### config.mk
export PLATFORM = ihp-sg13g2
export DESIGN_NAME = lif_scheduler
export DESIGN_NICKNAME = d
export VERILOG_FILES = /design/src/rtl/lif_pkg.sv /design/src/rtl/lif_core.sv /design/src/rtl/lif_scheduler.sv
export SDC_FILE = /design/constraint.sdc
export NUM_CORES = 1
export LEC_CHECK = 0
export ABC_CLOCK_PERIOD_IN_PS = 4300
export BUFFER_PORTS_ARGS = -buffer_cell sg13g2_buf_2
export CAP_MARGIN = 20
export CELL_PAD_IN_SITES_DETAIL_PLACEMENT = 1
export CELL_PAD_IN_SITES_GLOBAL_PLACEMENT = 1
export CORE_MARGIN = 22
export CORE_UTILIZATION = 54
export DETAILED_ROUTE_END_ITERATION = 16
export PLACE_DENSITY_LB_ADDON = 0.1
export SLEW_MARGIN = 20
export SYNTH_ARGS = -nofsm -noshare
export SYNTH_HDL_FRONTEND = slang
export SYNTH_SLANG_ARGS = --single-unit
### constraint.sdc
create_clock -name clk_i -period 4.3 [get_ports clk_i]
set_input_delay 0.215 -clock clk_i [delete_from_list [all_inputs] [get_ports clk_i]]
set_output_delay 0.215 -clock clk_i [all_outputs]
set_load 0.02 [all_outputs]
### src/rtl/lif_pkg.sv
// Shared types and default constants for the time-multiplexed LIF neuron scheduler.
package lif_pkg;

  typedef enum logic [1:0] {
    IDLE  = 2'd0,
    SWEEP = 2'd1,
    DONE  = 2'd2
  } sched_state_t;

  localparam int LIF_WIDTH         = 8;
  localparam int LIF_THRESHOLD     = 64;
  localparam int LIF_THRESHOLD_INC = 4;
  localparam int LIF_THRESHOLD_DEC = 2;
  localparam int LIF_THRESHOLD_MIN = 32;

  typedef logic [LIF_WIDTH-1:0] lif_state_t;

endpackage

### src/rtl/lif_core.sv
// Combinational single-neuron leak/integrate/fire and adaptive-threshold update.
// LIF_SCHED_REFRACTORY_EN: a neuron that spiked last update skips integration and cannot fire.
module lif_core #(
  parameter int WIDTH_P       = 8,
  parameter int THRESHOLD_INC = 4,
  parameter int THRESHOLD_DEC = 2,
  parameter int THRESHOLD_MIN = 32
) (
  input  logic [WIDTH_P-1:0] s_i,
  input  logic [WIDTH_P-1:0] t_i,
  input  logic               p_i,
  input  logic [WIDTH_P-1:0] c_i,
  output logic [WIDTH_P-1:0] s_nxt_o,
  output logic [WIDTH_P-1:0] t_nxt_o,
  output logic               spike_o
);

  logic [WIDTH_P:0] t_inc;
  assign t_inc = {1'b0, t_i} + (WIDTH_P+1)'(THRESHOLD_INC);

  always_comb begin
    s_nxt_o = (c_i != '0) ? (c_i + (s_i >> 1)) : (s_i - (s_i >> 3));
    spike_o = (s_i >= t_i);
    if (p_i) begin
      t_nxt_o = t_inc[WIDTH_P] ? '1 : t_inc[WIDTH_P-1:0];
    end else if (t_i > WIDTH_P'(THRESHOLD_MIN)) begin
      t_nxt_o = t_i - WIDTH_P'(THRESHOLD_DEC);
    end else begin
      t_nxt_o = t_i;
    end
`ifdef LIF_SCHED_REFRACTORY_EN
    if (p_i) begin
      spike_o = 1'b0;
      s_nxt_o = '0;
    end
`else
`endif
    if (spike_o) s_nxt_o = '0;
  end

endmodule

### src/rtl/lif_scheduler.sv
// Sweeps N_NEURONS LIF neurons through one shared lif_core per tick; N+1 cycles tick-to-done unstalled.
// A held spike event with evt_ready_i low stalls the sweep; LIF_SCHED_REFRACTORY_EN selects refractory mode.
module lif_scheduler
  import lif_pkg::*;
#(
  parameter int N_NEURONS     = 4,
  parameter int WIDTH_P       = LIF_WIDTH,
  parameter int THRESHOLD     = LIF_THRESHOLD,
  parameter int THRESHOLD_INC = LIF_THRESHOLD_INC,
  parameter int THRESHOLD_DEC = LIF_THRESHOLD_DEC,
  parameter int THRESHOLD_MIN = LIF_THRESHOLD_MIN
) (
  input  logic                           clk_i,
  input  logic                           rst_ni,
  input  logic                           tick_i,
  input  logic [N_NEURONS*WIDTH_P-1:0]   current_i,
  output logic                           evt_valid_o,
  input  logic                           evt_ready_i,
  output logic [$clog2(N_NEURONS)-1:0]   evt_id_o,
  output logic [N_NEURONS-1:0]           spike_vec_o,
  output logic                           busy_o,
  output logic                           done_o,
  output logic                           overrun_o
);

  localparam int IDW = $clog2(N_NEURONS);

  sched_state_t                         state_q, state_d;
  logic [IDW-1:0]                       idx_q;
  logic [N_NEURONS-1:0][WIDTH_P-1:0]    cur_q, st_q, thr_q;
  logic [N_NEURONS-1:0]                 spk_q;
  logic                                 evt_vld_q, busy_q, done_q, ovr_q;
  logic [IDW-1:0]                       evt_id_q;
  logic                                 advance, last, spike;
  logic [WIDTH_P-1:0]                   s_nxt, t_nxt;

  // The sweep only holds while an unaccepted event occupies the single event slot.
  assign advance = (state_q == SWEEP) && !(evt_vld_q && !evt_ready_i);
  assign last    = (idx_q == IDW'(N_NEURONS-1));

  lif_core #(
    .WIDTH_P      (WIDTH_P),
    .THRESHOLD_INC(THRESHOLD_INC),
    .THRESHOLD_DEC(THRESHOLD_DEC),
    .THRESHOLD_MIN(THRESHOLD_MIN)
  ) u_core (
    .s_i    (st_q[idx_q]),
    .t_i    (thr_q[idx_q]),
    .p_i    (spk_q[idx_q]),
    .c_i    (cur_q[idx_q]),
    .s_nxt_o(s_nxt),
    .t_nxt_o(t_nxt),
    .spike_o(spike)
  );

  always_comb begin
    state_d = state_q;
    case (state_q)
      IDLE:    if (tick_i) state_d = SWEEP;
      SWEEP:   if (advance && last) state_d = DONE;
      DONE:    state_d = IDLE;
      default: state_d = IDLE;
    endcase
  end

  always_ff @(posedge clk_i or negedge rst_ni) begin
    if (!rst_ni) begin
      state_q   <= IDLE;
      idx_q     <= '0;
      cur_q     <= '0;
      st_q      <= '0;
      thr_q     <= {N_NEURONS{WIDTH_P'(THRESHOLD)}};
      spk_q     <= '0;
      evt_vld_q <= 1'b0;
      evt_id_q  <= '0;
      busy_q    <= 1'b0;
      done_q    <= 1'b0;
      ovr_q     <= 1'b0;
    end else begin
      state_q <= state_d;
      busy_q  <= (state_d != IDLE);
      done_q  <= (state_d == DONE);
      if (tick_i && (state_q != IDLE)) ovr_q <= 1'b1;
      if (tick_i && (state_q == IDLE)) begin
        cur_q <= current_i;
        idx_q <= '0;
      end
      if (advance) begin
        st_q[idx_q]  <= s_nxt;
        thr_q[idx_q] <= t_nxt;
        spk_q[idx_q] <= spike;
        idx_q        <= idx_q + 1'b1;
      end
      // A new spike may overwrite the slot in the same edge the previous event is accepted.
      if (advance && spike) begin
        evt_vld_q <= 1'b1;
        evt_id_q  <= idx_q;
      end else if (evt_ready_i) begin
        evt_vld_q <= 1'b0;
      end
    end
  end

  assign evt_valid_o = evt_vld_q;
  assign evt_id_o    = evt_id_q;
  assign spike_vec_o = spk_q;
  assign busy_o      = busy_q;
  assign done_o      = done_q;
  assign overrun_o   = ovr_q;

endmodule
# Word-level counts from Yosys, hierarchy flattened

Index checks and enable logic that the tools add are counted.
W data, S select, Z words.

Bits in registers: 110
Bits in latches: 0
Bits in writable memories: 0
Memory bits (read-only): 0
Output and inout port bits: 10
Word-level logic and storage cells: 74
Memories kept: 0

Add/sub/neg operators: 5
Multiply operators: 0
Div/mod/pow operators: 0
$lt $le $gt $ge: 4
Equal/unequal tests: 3
Shift operators: 0
Muxes and demuxes: 27
Bitwise gates (word level): 0
Reductions and logical operators: 15

Operators with widths:

| kind                  | count |
|---|---|
| $mux W8               | 9 |
| $bwmux W32            | 2 |
| $bmux W8 S2           | 3 |
| $demux W8 S2          | 1 |
| $add A8 B3 Y9 const B | 1 |
| $add A8 B7 Y8         | 1 |
| $ge A8 B8 Y1          | 1 |
| $gt A8 B6 Y1 const B  | 1 |
| $mux W2               | 4 |
| $reduce_bool A2 Y1    | 4 |
| $reduce_bool A8 Y1    | 1 |
| $sub A8 B2 Y8 const B | 1 |
| $sub A8 B5 Y8         | 1 |
| $logic_and A1 B1 Y1   | 7 |
| $bwmux W4             | 1 |
| $eq A2 B2 Y1 const B  | 2 |
| $mux W1               | 4 |
| $pmux W2 S2           | 1 |
| $lt A2 B3 Y1 const B  | 1 |
| $add A2 B1 Y2 const B | 1 |
| $bmux W1 S2           | 1 |
| $demux W1 S2          | 1 |
| $eq A2 B1 Y1 const B  | 1 |
| $ge A2 B1 Y1 const B  | 1 |
| 2 further kinds       | 3 |

# Depth between registers and ports, before layout

Depth after elaboration: 8
Mapped depth: 13
Gate-level depth less buffers: 9

# Hierarchy

Synthesis repeated with hierarchy kept, for this count alone.

Cells, all modules: 478
Area, all modules: 10619.5 um2

By module, submodules not included:

| module        | instances | cells each | area each (um2) | sequential area each (um2) |
|---|---|---|---|---|
| lif_scheduler | 1         | 279        | 8707.3          | 5339.8 |
| lif_core      | 1         | 199        | 1912.2          | 0.0 |

# Worst setup path before layout

OpenSTA, ideal clock, no wires.

Path kind: register to register
Start: register idx_q[0]
End: register st_q[15] in the netlist's numbering
Library setup time: 0.118 ns
Data arrival time: 1.697 ns
Required time: 4.182 ns
Setup slack: 2.485 ns
Stages on the path, launching flop included: 13
Path buffers: 3
Clock period less this slack: 1.815 ns
Cells stage by stage: dfrbpq_1 > buf_16 > buf_16 > mux4_1 > buf_8 > a21oi_2 > o21ai_1 > o21ai_1 > nand3_1 > nand2_2 > mux2_1 > nor4_2 > mux2_1

Word-level cells in the longest chain between the ends: 6
Elaborated cells on any way between the ends: 18

Ends and longest elaborated chain:

| item                                  | RTL line                                 | source |
|---|---|---|
| start: declaration                    | lif_scheduler.sv:29                      | `logic [IDW-1:0] idx_q;` |
| start signal: assignment              | lif_scheduler.sv:92                      | `idx_q <= idx_q + 1'b1;` |
| $bmux W8 S2, on equally long branches | lif_scheduler.sv:47, lif_scheduler.sv:50 |  |
| $mux W8, on equally long branches     | lif_scheduler.sv:47, lif_scheduler.sv:50 |  |
| $sub A8 B5 Y8 (tied with other cells) | lif_core.sv:22                           | `s_nxt_o = (c_i != '0) ? (c_i + (s_i >> 1)) : (s_i - (s_i >> 3));` |
| $mux W8                               | lif_core.sv:22                           |  |
| $mux W8                               | lif_core.sv:38                           | `if (spike_o) s_nxt_o = '0;` |
| $bwmux W32 *                          | lif_scheduler.sv:89                      | `st_q[idx_q] <= s_nxt;` |
| end signal: indexed assignment        | lif_scheduler.sv:89                      |  |
| end: declaration                      | lif_scheduler.sv:30                      | `logic [N_NEURONS-1:0][WIDTH_P-1:0] cur_q, st_q, thr_q;` |

Mark *: on every way between the ends. The rest lies on a longest branch, timed or not. The select of a mux whose other input is x is not followed.
A chain may end at the register's enable or synchronous reset.

# Worst setup path after layout

Same ends and word-level chain as after synthesis.

==> qor.yml <==
run_status:
  status: "finished with violations"
  failed_checks: "max-fanout violations"
critical_path:
  cp_num_buf_inv: 3
  start_kind: "flop"
  critPathMaxFanout: 7
  arrival_ns: 2.88
  crit_top_cell: "buf_1"
  crit_slowest_cell: "mux4_1"
  crit_chain: "buf_1 -> buf_1 -> buf_1 -> mux4_1 -> a21oi_2 -> o21ai_1 -> o21ai_1 -> nand3_1 -> nand2_2 -> mux2_1 -> nor4_2 -> mux2_1"
  slowest_delay_ns: 0.38
  r2r_start: "idx_q[0]$_DFFE_PN0P_"
  rr_worst_depth: 12
  end_kind: "flop"
  crit_family: "buffers and inverters"
  rr_endpoint: "st_q[15]$_DFFE_PN0P_"
  rrSetupSlack_ns: 1.59
  crit_required_ns: 4.48
  worstSetupPathType: "flop to flop"
floorplan:
  fp.dieArea_um2: 34080
  num_rows: 37
  tapCellCount: 0
  start_util: 0.5445
  core_area_um2: 19600
  dieWidth_um: 184.6
  pin_count: 46
  dieHeight_um: 184.6
detailed_routing:
  via_count: 4256
  routedLengthmetal2_um: 10880
  dr.pass1.iters: 4
  metal4_length_um: 401
  drcViolationCount: 0
  dr.first_iter.drc_count: 247
  postRouteAntennaNets: 0
  viasPerCell: 6.898
  totalWireLength_um: 19790
  routed-wl-metal3_um: 8502
  post_drt_wl_per_cell_um: 32.07
clocking:
  cts_resized: 0
  clockRootBuffer: "buf_8"
  cts_buffer_depth: 2
  cts.sinks: 109
  htreeDepth: 4
  ctsHoldBuffers: 0
  path_clk_slew_ns: 0.03
  cts_tree: "built"
  cts_setup_buffers: 0
  cts_made_buffers: 17
  clk_latency_ns: 0.30
timing:
  rsz0062_at_grt: "no"
  fin_setup_tns_ns: 0
  hold_violations: 0
  maxSlewHeadroom: 0.8212
  finClkSkew_ns: 0.002836
  max_freq_ghz: 0.3696
  setup_violations: 0
  fin_crit_sh: 0.6292
  fin_crit_ns: 2.705
  drv_fanout: 1
  tightestPinTransition_ns: 0.4482
  slew_violations: 0
logic_synthesis:
  synth_area_leaders: "dfrbpq_1 50%, mux4_1 8.9%, mux2_1 8.3%, o21ai_1 5.6%, nand2_1 4.2%"
  yosys_warnings: 1
  synth_nets: 578
  ys.flop_type: "dfrbpq_1"
  synthCells: 542
  synthTopCellsByCount: "109 x dfrbpq_1, 66 x o21ai_1, 62 x nand2_1"
  yosysTopAreaCell: "dfrbpq_1"
  ys_ff_latch: 109
  synth_top_cell_area_share: 0.5003
  synth.most_common_cell: "dfrbpq_1"
  synth_area_per_cell_um2: 19.69
  yosysSeqAreaShare: 0.5003
  synth.distinct_cells: 37
  syn_area_um2: 10670
place:
  routabilityCongestion: 0.4980
  portBuffers: 45
  dp_hpwl_um: 15520
global_routing:
  grtUsagemetal3: 0.1233
  busiest_layer: "Metal2"
  metal4_usage: 0.0001335
  grt_max_degree: 17
  grtUsagemetal2: 0.2103
  grt_antenna_before_repair: 0
  grt_pass1_wl_um: 31260
  first_global_vias: 4625
  grt.total_usage: 0.08085
  overflow: 0
worst_hold_path:
  holdPathStages: 2
  min-delay-start: "current_i[25]"
  holdPathEnd: "cur_q[25]$_DFFE_PN0P_"
  min_path_type: "primary input to flop"
final_layout:
  final_nets: 652
  final_layout_size_suffix_gt1_frac: 0.1118
  antennaDiodeCount: 0
  syn2layout_area_growth_pct: 9.366
  fill_cells: 1174
run:
  max_cap_viol_count: 0
[cell type report]
| type | count | area, um2 | share of cell area |
|---|---|---|---|
| Timing Repair Buffer | 98 | 792.9 | 0.06792 |
| Inverter | 17 | 92.53 | 0.007927 |
| Clock buffer | 17 | 749.3 | 0.06419 |
| Multi-Input combinational cell | 373 | 4683 | 0.4012 |
| Sequential cell | 109 | 5340 | 0.4574 |
| Clock inverter | 3 | 16.33 | 0.001399 |
[metal layers]
layer	up-vias	share of wire
Metal5	-	0
Metal4	0	0.020
Metal3	51	0.43
Metal2	2046	0.55
Metal1	2159	-
[through the flow]
step                      instance area [um2]  std cells  hold slack (ns)    util  worst slack, ns
after global routing                    11670        617          0.08490  0.5955            1.394
after CTS                               11670        617          0.09163  0.5955            1.592
after floorplan                         10670        542           0.2618       -            2.485
after global placement                  10910        597           0.2707  0.5565            1.692
final                                   11670        617           0.1109  0.5955            1.595
after detailed placement                10910        597           0.2768  0.5565            1.616
[how the worst max path moves through the flow]
| stage | depth (start not counted) | from | slack, ns | to |
|---|---|---|---|---|
| after floorplan | 12 | idx_q[0]$_DFFE_PN0P_ | 2.48 | st_q[15]$_DFFE_PN0P_ |
| after global placement | 12 | idx_q[0]$_DFFE_PN0P_ | 1.69 | evt_id_o[0]$_DFFE_PN0P_ |
| after detailed placement | 12 | idx_q[0]$_DFFE_PN0P_ | 1.62 | st_q[15]$_DFFE_PN0P_ |
| after CTS | 12 | idx_q[0]$_DFFE_PN0P_ | 1.59 | st_q[15]$_DFFE_PN0P_ |
| after global routing | 12 | idx_q[0]$_DFFE_PN0P_ | 1.39 | st_q[15]$_DFFE_PN0P_ |
| final | 12 | idx_q[0]$_DFFE_PN0P_ | 1.59 | st_q[15]$_DFFE_PN0P_ |
[registers in the layout, indices dropped and copies added, names as in the netlist]
signal / cells
evt_id_o: 2
state_q: 1
done_o: 1
thr_q: 32
evt_valid_o: 1
cur_q: 32
spike_vec_o: 4
idx_q: 2
st_q: 32
overrun_o: 1
busy_o: 1
[kinds of logic after synthesis]
logic type | synth area share
buffers and inverters | 0.06103
AO/OA/AOI/OAI | 0.09038
AND/OR/NAND/NOR | 0.1459
multiplexers | 0.1725
XOR/XNOR | 0.02992
flip-flops | 0.5003
[cells in the final DEF (no fill, tap or decap), types with 10 or more instances in the layout]
cell / n
a21oi_1: 10
a22oi_1: 14
and2_1: 10
buf_1: 53
buf_16: 16
buf_2: 45
dfrbpq_1: 109
inv_1: 20
mux2_1: 49
mux4_1: 25
nand2_1: 62
nand2b_1: 16
nand3_1: 12
nor2_1: 22
nor2b_1: 13
o21ai_1: 66
or2_1: 11
xnor2_1: 15
Power is not shown: default switching activity piles up to over one toggle a cycle in this logic, so the estimate is an artifact.
